File: src/rtl/glm_seq_pkg.sv
// glm_seq_pkg: shared state encoding, instruction field layout and decoded instruction type
package glm_seq_pkg;
   typedef enum logic [2:0] {
      S_IDLE,
      S_FETCH,
      S_WAIT_INSTR,
      S_DISPATCH,
      S_WAIT_DONE,
      S_FINISH
   } t_seqstate;
   localparam int SEQ_UNIT_HI = 167;
   localparam int SEQ_UNIT_LO = 160;
   localparam int SEQ_LAST_BIT = 168;
   localparam int SEQ_JCOUNT_HI = 184;
   localparam int SEQ_JCOUNT_LO = 169;
   localparam int SEQ_JTARGET_HI = 190;
   localparam int SEQ_JTARGET_LO = 185;
   localparam int SEQ_RSVD_BIT = 191;
   localparam logic [7:0] SEQ_UNIT_JUMP = 8'hFF;
   typedef struct packed {
      logic         rsvd;
      logic [5:0]   jtarget;
      logic [15:0]  jcount;
      logic         last;
      logic [7:0]   unit;
      logic [159:0] regs;
   } t_instruction;
endpackage

File: src/rtl/glm_seq_decode.sv
// glm_seq_decode: unpacks an instruction word and classifies it as op, jump or invalid
module glm_seq_decode
   import glm_seq_pkg::*;
#(
   parameter int NUM_OPS = 4
) (
   input  logic [191:0]  word,
   output t_instruction  instr,
   output logic          is_jump,
   output logic          is_valid,
   output logic          is_invalid
);
   always_comb begin
      instr.rsvd    = word[SEQ_RSVD_BIT];
      instr.jtarget = word[SEQ_JTARGET_HI:SEQ_JTARGET_LO];
      instr.jcount  = word[SEQ_JCOUNT_HI:SEQ_JCOUNT_LO];
      instr.last    = word[SEQ_LAST_BIT];
      instr.unit    = word[SEQ_UNIT_HI:SEQ_UNIT_LO];
      instr.regs    = word[SEQ_UNIT_LO-1:0];
   end
   assign is_jump    = instr.unit == SEQ_UNIT_JUMP;
   assign is_valid   = !is_jump && 32'(instr.unit) < NUM_OPS;
   assign is_invalid = !is_jump && !is_valid;
endmodule

File: src/rtl/glm_op_sequencer.sv
// glm_op_sequencer: fetches instructions, dispatches them to operator units and runs one counted loop level
module glm_op_sequencer
   import glm_seq_pkg::*;
#(
   parameter int NUM_OPS         = 4,
   parameter int NUM_REGS        = 5,
   parameter int LOG2_PROG_DEPTH = 6
) (
   input  logic                       clk,
   input  logic                       reset,
   input  logic                       start,
   input  logic [LOG2_PROG_DEPTH:0]   prog_length,
   output logic                       busy,
   output logic                       done,
   output logic                       error,
   output logic                       instr_re,
   output logic [LOG2_PROG_DEPTH-1:0] instr_raddr,
   input  logic                       instr_rvalid,
   input  logic [191:0]               instr_rdata,
   output logic [NUM_OPS-1:0]         op_start,
   output logic [NUM_REGS*32-1:0]     regs,
   input  logic [NUM_OPS-1:0]         op_done,
   output logic [47:0]                cycle_count
);
   localparam int PW = LOG2_PROG_DEPTH + 1;
   t_seqstate state, state_nx;
   t_instruction instr;
   logic [PW-1:0] pc, pc_nx, len;
   logic [15:0] loop_cnt;
   logic [191:0] word;
   logic [NUM_OPS-1:0] sel;
   logic is_jump, is_valid, is_invalid, take, got_done, step, fin;
   glm_seq_decode #(.NUM_OPS(NUM_OPS)) u_decode (
      .word       (word),
      .instr      (instr),
      .is_jump    (is_jump),
      .is_valid   (is_valid),
      .is_invalid (is_invalid)
   );
   assign busy        = state != S_IDLE;
   assign done        = state == S_FINISH;
   assign instr_re    = state == S_FETCH;
   assign instr_raddr = pc[LOG2_PROG_DEPTH-1:0];
   always_ff @(posedge clk) begin
      if (!reset) state <= S_IDLE;
      else state <= state_nx;
   end
   always_comb begin
      take     = is_jump && loop_cnt < instr.jcount;
      pc_nx    = take ? PW'(instr.jtarget) : pc + 1'b1;
      got_done = |(op_done & sel) && ~|op_start;
      step     = (state == S_DISPATCH && is_jump) || (state == S_WAIT_DONE && got_done);
      fin      = (instr.last && !take) || pc_nx >= len;
      state_nx = state;
      case (state)
         S_IDLE:       if (start) state_nx = ~|prog_length ? S_FINISH : S_FETCH;
         S_FETCH:      state_nx = S_WAIT_INSTR;
         S_WAIT_INSTR: if (instr_rvalid) state_nx = S_DISPATCH;
         S_DISPATCH:   state_nx = is_valid ? S_WAIT_DONE : (is_invalid || fin) ? S_FINISH : S_FETCH;
         S_WAIT_DONE:  if (got_done) state_nx = fin ? S_FINISH : S_FETCH;
         S_FINISH:     state_nx = S_IDLE;
         default:      state_nx = S_IDLE;
      endcase
   end
   always_ff @(posedge clk) begin
      if (!reset) begin
         pc          <= '0;
         len         <= '0;
         loop_cnt    <= '0;
         word        <= '0;
         sel         <= '0;
         op_start    <= '0;
         regs        <= '0;
         error       <= 1'b0;
         cycle_count <= '0;
      end else begin
         op_start <= '0;
         if (state == S_IDLE && start) begin
            pc          <= '0;
            loop_cnt    <= '0;
            cycle_count <= '0;
            error       <= 1'b0;
            len         <= prog_length;
         end else if (busy && ~&cycle_count) begin
            cycle_count <= cycle_count + 1'b1;
         end
         if (state == S_WAIT_INSTR && instr_rvalid) word <= instr_rdata;
         if (state == S_DISPATCH && is_valid) begin
            regs     <= (NUM_REGS*32)'(instr.regs);
            op_start <= NUM_OPS'(1) << instr.unit;
            sel      <= NUM_OPS'(1) << instr.unit;
         end
         if (state == S_DISPATCH && is_invalid) error <= 1'b1;
         if (state == S_DISPATCH && is_jump) loop_cnt <= take ? loop_cnt + 1'b1 : '0;
         if (step) pc <= pc_nx;
      end
   end
endmodule
File: config.mk
export PLATFORM = ihp-sg13g2
export DESIGN_NAME = glm_op_sequencer
export DESIGN_NICKNAME = d
export VERILOG_FILES = /design/src/rtl/glm_seq_pkg.sv /design/src/rtl/glm_seq_decode.sv /design/src/rtl/glm_op_sequencer.sv
export SDC_FILE = /design/constraint.sdc
export NUM_CORES = 1
export LEC_CHECK = 0
export BUFFER_PORTS_ARGS = -buffer_cell sg13g2_buf_2
export CORE_MARGIN = 22
export CORE_UTILIZATION = 46
export DETAILED_ROUTE_END_ITERATION = 8
export GPL_ROUTABILITY_DRIVEN = 0
export HOLD_SLACK_MARGIN = 0.08
export PLACE_DENSITY = 0.73
export SYNTH_ARGS = -nofsm -noshare
export SYNTH_HDL_FRONTEND = slang
export SYNTH_SLANG_ARGS = --single-unit
File: constraint.sdc
create_clock -name clk -period 1.6 [get_ports clk]
set_input_delay 0 -clock clk [delete_from_list [all_inputs] [get_ports clk]]
set_output_delay 0 -clock clk [all_outputs]
set_load 0.01 [all_outputs]
Yosys cells after proc, flatten, opt, wreduce, memory -nomap -nowiden:

Index checks and enable logic that the tools add are counted.

* add/sub/neg operators: 3
* magnitude comparators: 3
* equality and inequality tests: 9
* shifts and indexed selects: 1
* mux-type cells: 16
* bitwise gates (word level): 2
* reductions and logical operators: 32

Operators with widths (number)
* adder 48 x 1 -> 48 bit, second input constant: 1
* two-way mux 16 bit: 3
* AND reduction 48 bit: 1
* two-way mux 3 bit: 7
* two-way mux 7 bit: 3
* adder 16 x 1 -> 16 bit, second input constant: 1
* < comparator 16 bit: 1
* case mux 3 bit (5 select lines): 1
* logical AND 1 bit: 12
* == test 8 bit, second input constant: 1
* < comparator 8 x 3 -> 1 bit, second input constant: 1
* OR reduction 4 bit: 2
* << shifter 1 x 8 -> 4 bit, first input constant: 1
* adder 7 x 1 -> 7 bit, second input constant: 1
* >= comparator 7 bit: 1
* OR reduction 7 bit: 1
* == test 3 x 2 -> 1 bit, second input constant: 2
* == test 3 bit, second input constant: 2
* inequality test 2 bit, second input constant: 3
* nonzero test 2 bit: 3
* zero test 1 bit: 5
* AND 4 bit: 1
* == test 3 x 1 -> 1 bit, second input constant: 1
* zero test 3 bit: 1
* 7 further kinds: 10

* register bits after elaboration: 441
* input bits: 207
* output and inout port bits: 222
* word-level logic and storage cells: 76

Depth between registers and ports, before layout:

Gate-level depths: netlist of the first run.

* depth in word-level cells: 9
* depth in mapped cells: 12

By module:

A second synthesis of the first run with hierarchy kept.

* cell total of the unflattened synthesis: 2371
* area, all modules: 38236.1 um2

Modules (own cells, without submodules)
* glm_op_sequencer: times used 1, cells an instance 2172, area an instance 36755.5 um2
* glm_seq_decode: times used 1, cells an instance 199, area an instance 1480.5 um2

Worst setup path after synthesis of the first run:

No wires, ideal clock.

* kind: register to register
* start: reg cycle_count[12]
* end: reg cycle_count[29]
* library setup time: 0.120 ns
* arrival time: 1.489 ns
* path slack: -0.009 ns
* cell stages (with the launch flop): 11
* path through: dfrbpq_1 -> buf_16 -> and4_1 -> nand4_1 -> buf_4 -> or4_1 -> nor3_2 -> nor2b_2 -> nand3_1 -> xor2_1 -> nor2_2

* longest elaborated chain between the ends: 3
* elaborated cells on any way between the ends: 4
* classes of those cells: add/sub: 1; reduce/logical: 3

RTL lines
* start, declared: RTL line glm_op_sequencer.sv:23 `output logic [47:0] cycle_count`
* start signal, assigned: RTL line glm_op_sequencer.sv:85 `cycle_count <= cycle_count + 1'b1;`
* parallel branches: the longest is 3 deep, another holds adder 48 x 1 -> 48 bit

Parallel ways; which one is timed is not known.
A chain may end at the register's enable or synchronous reset.

Worst setup path in the final report of the first run:

* start: reg cycle_count[15]
* end: reg cycle_count[28]

The elaborated chain is that of the path after synthesis.

==> results by group, run 1 <==
Run status
  – Status: completed

Clocking
  – CTS tree: built
  – Worst-case clock buffer depth: 3
  – Reg clk slew, reported paths: 20 ps
  – CTS Buf Count: 65
  – Sink Count: 441
  – Root buffer cell: buf_16
  – Worst skew pair latency: 290 ps
  – H-tree level count: 3

Drt
  – Pre-antenna DRT Iters: 4
  – Final WL: 91.04 mm
  – DR vias/cell: 5.394
  – Post-route DRC: 0
  – Wire length per cell: between 20 and 30 um
  – Antenna Violating Nets Remaining: 0
  – Number of DRC markers in iteration 0: 996
  – Via count: about 18k

Logic synthesis
  – Top cells by area, synth: dfrbpq_1 59%, nand2_1 11%, a21oi_1 9.4%, nand2b_1 5.0%, buf_1 3.0%
  – Top cell type by total area after synthesis: dfrbpq_1
  – Syn Inst Count: roughly 2.2k
  – Post-synth top area share: 58.66%
  – Yosys warning total: 1
  – Most common cell in the synthesized netlist: nand2_1
  – Synth Cell Area: 36830 sq um
  – Synth top cells by count: 568 x nand2_1, 441 x dfrbpq_1, 381 x a21oi_1, 204 x nand2b_1, 151 x buf_1
  – Number of synthesized register bits: 441
  – Yosys cell types: 37
  – Synth Flop Type: dfrbpq_1
  – Avg Inst Size Synth: 16.80 sq um
  – Sequential area share after synthesis: about three fifths

Global routing
  – Pin count of the biggest net entering global routing: 9
  – Total global-route track usage: 10.87%
  – Grt peak-use layer: Metal2
  – Vias in the first global route: 18.73k
  – Global Route Metal4 Usage: 0.7038%
  – Remaining Overflow, GRT: 0
  – First-pass GRT wire length: 136.5 mm
  – Initial antenna violation count: 0
  – GR Layer Usage Metal2: 27.65%
  – GRT Metal3 Usage: 16.37%

Timing
  – Post-route clock period utilization: 99.84%
  – Minimum clock period after layout: 1597 ps
  – Clock Skews: 12.00 ps
  – Slew HR: between 90% and 100%
  – Fmax: 626.0 MHz
  – Fin. Hold Viols: 0
  – Max-fanout violation count: 0
  – Max-slew violations: 0
  – Least-Margin Pin Slew: 247.6 ps
  – Unrepaired setup endpoints after global routing: yes
  – # setup viols final: 0

Placed design
  – Port Buffers: 427
  – DP Wirelength: 68.39 mm

Setup path
  – CP max FO: 4
  – Crit Path Class: reg -> reg
  – R2R Path Start: cycle_count[15]
  – Required time worst endpoint: 1770 ps
  – Worst Reg-to-Reg Cells: 10
  – Startpoint types: flop
  – Kind of end point of the critical path: flop
  – Reg2reg setup slack: 3 ps
  – Critical Path AT: 1760 ps
  – R2R Path End: cycle_count[28]

Cells and area
  – Fill count: 3745
  – Ant. Diodes: 0
  – Final Util: between 60% and 70%
  – Area used by multi-input combinational logic: 13410 sq um
  – Nets: around 3.6k
  – Seq. cell area: 21610 sq um
  – Share of cells above drive strength 1: 17.34%
  – Area growth, synth to finish: 39.05%

Pwr
  – Pwr Density: 556.2 nW/um^2
  – VDD IR-drop max: approximately 20 mV
  – Overall power: 0.02848 W
  – Total leakage power: 2107 nW

Floorplanning
  – Initial core utilization: 46.57%
  – Die height: 326.9 um
  – Die W: 326.9 um
  – # rows: 74
  – Ports: 429
  – Core ar.: 79080 sq um
  – Tapcell Cnt: 0
  – Die area: around 110000 sq um

Min path
  – Hold_sp: start
  – Worst hold path class: in -> reg
  – Hold Path Depth: 5
  – Worst Hold End: error

Flow run
  – Maxcap violations: 0
cells in the final DEF, fill, tap and decap left out, types with 25 or more instances in the layout:
cell	instances
tiehi	441
dlygate4sd3_1	206
a21oi_1	379
buf_16	67
o21ai_1	25
nand2b_1	203
inv_1	31
buf_2	450
xor2_1	39
buf_1	243
nor2_1	70
nand2_1	564
nand3_1	37
dfrbpq_1	437
xnor2_1	27
timing repair:
item | 4_1_cts | 5_1_grt
endpoints found under the setup margin | 13 | 57
setup buffers | 1 | 21
pin swaps | 4 | 42
gates resized for setup | 1 | 38
hold endpoints to repair | 207 | 0
hold buffers | 206 | 0
worst max path at each step:
stage | startpoint | end | slack (ps) | cells past startpoint
floorplan | cycle_count[12] | cycle_count[40] | 2 | 12
global placement | cycle_count[17] | cycle_count[29] | -2 | 8
detailed placement | cycle_count[17] | cycle_count[29] | -60 | 8
CTS | word[161] | pc[0] | 2 | 9
global route | word[178] | loop_cnt[2] | -80 | 10
finish | cycle_count[15] | cycle_count[28] | 3 | 10
flip-flops by register name, indices dropped and copies added, names as in the netlist:
name         cells
word           191
regs           160
cycle_count     48
loop_cnt        16
len              7
pc               7
op_start         4
sel              4
state            3
error            1
layout make-up:
| cell class | count | share of cell area, % |
|---|---|---|
| multi-input cells | 1517 | 26.19 |
| clock inverters | 1 | 0.01063 |
| repair buffers | 929 | 19.18 |
| clock buffers | 66 | 5.847 |
| tie cells | 441 | 6.250 |
| flip-flops and latches | 441 | 42.20 |
| inverters | 30 | 0.3189 |
power by group:
group	internal [W]	switching [W]
combinational	0.00156	0.00175
clock	0.00599	0.00322
sequential	0.0157	0.000235
kinds of logic after synthesis:
group / count (synthesis) / share of synthesized area, %
other: 1 / 0.01971
multiplexers: 8 / 0.3942
flip-flops: 441 / 58.66
AND/OR/NAND/NOR: 1014 / 22.36
buffers and inverters: 233 / 5.193
XOR/XNOR: 66 / 2.601
AO/OA/AOI/OAI: 429 / 10.76
worst max-delay path, stage by stage (launching register included):
cell	delay [ps]
dfrbpq_1	180
and3_2	160
nand4_1	150
buf_4	120
or4_1	190
nor3_2	180
nor2b_2	190
buf_1	100
nand2_2	50
xor2_1	100
nor2_1	50
stage by stage:
stage          setup WS, ps  area (sq um)  std cells  hold slack [ps]  TNS, ps
6_report              2.578         51210       3425            194.5        0
3_5_place_dp         -58.64         44500       3130            174.2   -197.2
5_1_grt              -80.82         51210       3425            173.5    -1459
2_1_floorplan         1.982         40020       2632            105.8        0
3_3_place_gp         -1.973         44490       3128            172.8   -1.973
4_1_cts               1.780         50890       3404            143.9        0
metal layers:
layer | vias to the layer above | routed length, um
Metal5 | - | 5
Metal4 | 4 | 4711
Metal3 | 572 | 38350
Metal2 | 8409 | 47980
Metal1 | 9491 | -
No activity file was read; power rests on OpenSTA's default activity.
==> run 2: changes to the inputs <==
Settings changed: PLACE_DENSITY 0.73 to 0.72, SYNTH_HIERARCHICAL set to 1.
==> run 2 against run 1 <==
  * The run now ends with setup timing unresolved
  * First-iteration DRC count rose by 8.1%
  * Routed wire length rose by 1.9%
  * Global-route usage fell by 0.25 points
  * Design area rose by 1.1%
  * Critical path type unchanged
  * Largest cell class unchanged
  * Highest routed layer unchanged
==> results by group, run 2 <==
Run status
  – Status: finished, violations left
  – Failing checks: setup timing

Cells and area
  – Ant. Diodes: 0
  – Fill count: around 4k
  – Area growth, synth to finish: 35.67%
  – Top Registers: word: 191 flops, regs: 160 flops, cycle_count: 48 flops
  – Largest Register: word
  – Most common library cell in the layout ignoring fill and taps: buf_2
  – Share of cells above drive strength 1: 17.87%
  – Number of flip-flops in the largest register: 191
  – Nets: 3655
  – Commonest non-fill, non-tap cells in the layout: 467 x buf_2, 441 x tiehi, 430 x dfrbpq_1

Placed design
  – DP Wirelength: 68.77 mm
  – Port Buffers: 427
  – Pre-CTS WS: -160.8 ps

Floorplanning
  – Tapcell Cnt: 0
  – Die height: 332 um
  – # rows: 76
  – Die area: 110200 sq um
  – Core ar.: 82600 sq um
  – Die W: 332 um
  – Ports: approximately 430
  – Initial core utilization: approximately 46%

Min path
  – Worst Hold End: state[0]
  – Worst hold path class: in -> reg
  – Hold_sp: op_done[0]
  – Hold Path Depth: 5

Setup path
  – CP max FO: 8
  – Worst path top cell family by delay: simple AND/OR/NAND/NOR gates
  – R2R Path End: cycle_count[18]
  – Required time worst endpoint: approximately 1800 ps
  – Critical path, cell by cell: and4_1 > nand4_1 > buf_1 > nor3_1 > a221oi_1 > and3_2 > nand3_1 > xor2_1 > nor2_1
  – Critical Path AT: 1780 ps
  – Startpoint types: flop
  – Reg2reg setup slack: -20 ps
  – R2R Path Start: cycle_count[14]
  – Worst Reg-to-Reg Cells: 9
  – Crit-path slowest cell: dfrbpq_2
  – Crit-path max cell delay: 210 ps
  – Crit Path Class: reg -> reg
  – Kind of end point of the critical path: flop
  – Worst Path Buf+Inv: 1

Drt
  – Via count: approximately 19k
  – Metal3 wire length: between 30 and 40 mm
  – Final WL: 92.78 mm
  – Max layer used: Metal5
  – Wire length per cell: 26.91 um
  – Pre-antenna DRT Iters: 5
  – Metal2 Wirelength: approximately 50 mm
  – DR vias/cell: 5.481
  – Metal4 Wirelength: 3.595 mm
  – Number of DRC markers in iteration 0: 1077
  – Post-route DRC: 0
  – Antenna Violating Nets Remaining: 0

Clocking
  – CTS Buf Count: 65
  – Sink Count: ~440
  – Worst-case clock buffer depth: 3
  – H-tree level count: 3
  – Worst skew pair latency: slightly below 300 ps
  – Root buffer cell: buf_16
  – Reg clk slew, reported paths: about 20 ps
  – CTS tree: built

Timing
  – # setup viols final: 4
  – Clock Skews: 9.011 ps
  – Least-Margin Pin Slew: 268.9 ps
  – Unrepaired setup endpoints after global routing: yes
  – Fin. Hold Viols: 0
  – Slew HR: 89.28%
  – Max-fanout violation count: 0
  – Minimum clock period after layout: 1619 ps
  – Post-route clock period utilization: 101.2%
  – Slack of the critical path: -18.56 ps
  – Fin Hold WS: about 170 ps
  – Max-slew violations: 0
  – Fmax: 617.8 MHz

Pwr
  – VDD IR-drop max: 11.99 mV
  – Pwr Density: 569.1 nW/um^2
  – Total leakage power: 2299 nW

Logic synthesis
  – Yosys warning total: 4
  – Avg Inst Size Synth: around 16 sq um
  – Syn Inst Count: 2366
  – Synth Cell Area: about 38000 sq um

Global routing
  – Remaining Overflow, GRT: 0
  – Pin count of the biggest net entering global routing: 9
  – Vias in the first global route: 19.30k
  – Total global-route track usage: roughly a tenth
  – Initial antenna violation count: 0
  – First-pass GRT wire length: around 140 mm

Flow run
  – Maxcap violations: 0
run 2: metal layers:
layer / up-vias / global-route usage (%)
Metal2: 8699 / 27.19
Metal1: 9720 / -
Metal5: - / 0
Metal3: 471 / 15.95
Metal4: 10 / 0.5688
run 2: where the power goes:
| group | internal (W) | switching, W |
|---|---|---|
| Combinational | 0.00178 | 0.00244 |
| Sequential | 0.0158 | 0.000247 |
| Clock | 0.00599 | 0.00321 |
run 2: worst max path at each step:
stage	slack, ps	end	startpoint	cells after the start
final	-20	cycle_count[18]	cycle_count[14]	9
after global routing	-130	cycle_count[13]	cycle_count[14]	9
after CTS	-20	state[2]	word[174]	10
after detailed placement	-160	regs[66]	word[164]	12
after global placement	-40	cycle_count[44]	cycle_count[4]	8
after floorplan	-50	cycle_count[46]	cycle_count[13]	12
run 2: final cells by class:
cell class	instances	area, sq um	share of cell area (%)
inverters	32	174.2	0.3365
multi-input cells	1485	13450	25.98
tie cells	441	3201	6.183
repair buffers	982	10320	19.94
clock buffers	66	2994	5.783
flip-flops and latches	441	21620	41.77
clock inverters	1	5.443	0.01051
run 2: metrics by stage:
step | TNS [ps] | cell area, sq um | util (%) | power [W] | instances
CTS | -15.31 | 51240 | 62.03 | 0.02936 | 3412
global placement | -86.65 | 44750 | 54.18 | 0.01971 | 3129
finish | -37.22 | 51770 | 62.67 | 0.02946 | 3448
floorplan | -124.5 | 41380 | - | 0.01848 | 2806
detailed placement | -1202 | 44770 | 54.20 | 0.01981 | 3132
global route | -2319 | 51770 | 62.67 | 0.03036 | 3448
run 2: worst min-delay path, delay by kind of cell:
| kind | cells | cell delay [ps] |
|---|---|---|
| AND/OR/NAND/NOR | 2 | 130 |
| buffers and inverters | 1 | 60 |
| AO/OA/AOI/OAI | 2 | 230 |
run 2: what timing repair did:
item,4_1_cts,5_1_grt
resized for setup,10,58
pin swaps,5,46
endpoints found under the hold margin,213,0
hold buffers,207,0
setup endpoints to repair,28,59
setup buffers,6,36
==> run 3: changes to the inputs <==
Settings changed: PLACE_DENSITY 0.72 to 0.69.
Clock period 1.6 ns to 1.8 ns, I/O delays scaled along.
==> run 3 against run 2 <==
  * The flow now finishes without violations
  * Clock skew increased by 3.8 ps
  * Routed wire length decreased by 3.5%
  * Critical path type unchanged
  * Utilization decreased by 1.1 points
  * Global-route usage decreased by 0.33 points
  * First-iteration DRC count decreased by 7.1%
  * Critical endpoint is now cycle_count[31]
==> results by group, run 3 (synthesized netlist as in run 2, its figures left out) <==
Cells and area
  – Number of flip-flops in the largest register: 191
  – Seq. cell area: 21610 sq um
  – Area growth, synth to finish: 33.38%
  – Largest Register: word
  – Nets: ~3.6k
  – Area used by multi-input combinational logic: 13320 sq um
  – Most common library cell in the layout ignoring fill and taps: buf_2
  – Fill count: 4060
  – Top Registers: word: 191 flops, regs: 160 flops, cycle_count: 48 flops
  – Commonest non-fill, non-tap cells in the layout: 459 x buf_2, 441 x tiehi, 440 x dfrbpq_1
  – Final Util: 61.61%
  – Share of cells above drive strength 1: about 16%
  – Ant. Diodes: 0
  – Finished Layout Cells: 3382

Timing
  – Clock Skews: between 10 and 15 ps
  – # setup viols final: 0
  – Fmax: 585.3 MHz
  – Post-route clock period utilization: 94.92%
  – Least-Margin Pin Slew: 317.8 ps
  – Minimum clock period after layout: 1708 ps
  – Max-slew violations: 0
  – Slew HR: 87.32%
  – Slack of the critical path: 91.52 ps
  – Fin. Hold Viols: 0
  – Max-fanout violation count: 0

Floorplanning
  – Tapcell Cnt: 0
  – Die area: 110200 sq um
  – Die height: about 330 um
  – Ports: 429
  – Die W: between 300 and 400 um
  – Core ar.: between 80000 and 90000 sq um
  – Initial core utilization: 46.19%
  – # rows: 76

Setup path
  – Required time worst endpoint: 1970 ps
  – Worst path top cell family by delay: simple AND/OR/NAND/NOR gates
  – Kind of end point of the critical path: flop
  – R2R Path Start: cycle_count[16]
  – Crit Path Class: reg -> reg
  – Startpoint types: flop
  – Critical Path AT: 1880 ps
  – Worst Reg-to-Reg Cells: 11
  – Critical path origin: cycle_count[16]
  – R2R Path End: cycle_count[31]
  – Crit-path slowest cell: and4_1
  – Crit-path max cell delay: 210 ps
  – Setup crit end: cycle_count[31]
  – Levels on crit path: 11
  – Reg2reg setup slack: approximately 92 ps
  – Critical path, cell by cell: and4_1 > nand4_1 > nor4_2 > buf_2 > buf_1 > nand4_1 > buf_1 > nor2_2 > nand3_1 > xor2_1 > nor2_2
  – CP max FO: 4
  – Worst Path Buf+Inv: 3

Placed design
  – Pre-CTS WS: -3.965 ps
  – Port Buffers: 427
  – Post-placement cell count: just over 3k
  – DP Wirelength: roughly 70 mm

Pwr
  – VDD IR-drop max: 12.59 mV
  – Total leakage power: approximately 2300 nW
  – Pwr Density: approximately 500 nW/um^2

Drt
  – Number of DRC markers in iteration 0: 1001
  – Post-route DRC: 0
  – Final WL: 89.52 mm
  – Via count: between 15k and 20k
  – Metal3 wire length: 37.52 mm
  – Metal4 Wirelength: ~4 mm
  – Wire length per cell: 26.47 um
  – DR vias/cell: approximately 5.5
  – Antenna Violating Nets Remaining: 0
  – Pre-antenna DRT Iters: 5
  – Metal2 Wirelength: 47.99 mm

Global routing
  – Remaining Overflow, GRT: 0
  – Pin count of the biggest net entering global routing: 9
  – First-pass GRT wire length: approximately 130 mm
  – Vias in the first global route: about 19k
  – Total global-route track usage: 10.29%
  – Initial antenna violation count: 0

Clocking
  – Worst skew pair latency: 290 ps
  – Sink Count: 441
  – CTS tree: built
  – Root buffer cell: buf_16
  – CTS Buf Count: 65
  – Worst-case clock buffer depth: 3
  – H-tree level count: 3
  – Reg clk slew, reported paths: ~30 ps

Run status
  – Status: completed

Flow run
  – Maxcap violations: 0

Min path
  – Worst hold path class: in -> reg
==> run 3: worst register-to-register path, stage delays in order (launching register included) <==
cell      delay [ps]
dfrbpq_1         200
and4_1           210
nand4_1          170
nor4_2           160
buf_2            140
buf_1             80
nand4_1          120
buf_1            140
nor2_2            90
nand3_1          110
xor2_1           120
nor2_2            50
==> run 3: worst min-delay path by stage <==
| stage | start | end | slack [ps] | cells past startpoint |
|---|---|---|---|---|
| after floorplan | instr_rdata[0] | word[0] | 110 | 2 |
| after global placement | instr_rdata[120] | word[120] | 170 | 3 |
| after detailed placement | instr_rdata[164] | word[164] | 180 | 3 |
| after CTS | start | len[2] | 80 | 4 |
| after global routing | start | len[2] | 110 | 4 |
| final | start | len[2] | 120 | 4 |
==> run 3: per-layer routing <==
metal / track usage [%] / vias to the layer above / share of wire [%]
Metal5: 0 / - / 0.030
Metal3: 15.65 / 455 / 42
Metal1: - / 9583 / -
Metal2: 25.97 / 8428 / 54
Metal4: 0.6879 / 6 / 4.5
==> run 3: area by class of cell <==
type                       count  area share, %
multi-input combinational   1485          26.18
timing repair buffer         916          18.84
clock inverter                 1        0.01070
tie                          441          6.289
sequential                   441          42.45
clock buffer                  66          5.883
inverter                      32         0.3423
==> run 3: per-stage QoR <==
step           hold WS [ps]  TNS (ps)  total power [W]  cell area (sq um)
6_report              123.0         0          0.02598              50890
2_1_floorplan         105.8         0          0.01642              41350
4_1_cts               80.78         0          0.02600              50810
3_3_place_gp          173.6         0          0.01747              44450
5_1_grt               107.6    -22.80          0.02678              50890
3_5_place_dp          176.0    -3.965          0.01754              44460
==> run 3: power breakdown <==
group / total [W] / internal, W / switching (W)
logic: 0.00355 / 0.00145 / 0.00210
registers: 0.0143 / 0.0140 / 0.000232
clock network: 0.00818 / 0.00533 / 0.00285
==> run 3: timing repair <==
item | CTS | global route
setup buffers | 0 | 6
setup endpoints to repair | 1 | 36
gates resized for setup | 1 | 7
pin swaps | 0 | 5
hold buffers | 205 | 0
endpoints found under the hold margin | 205 | 0
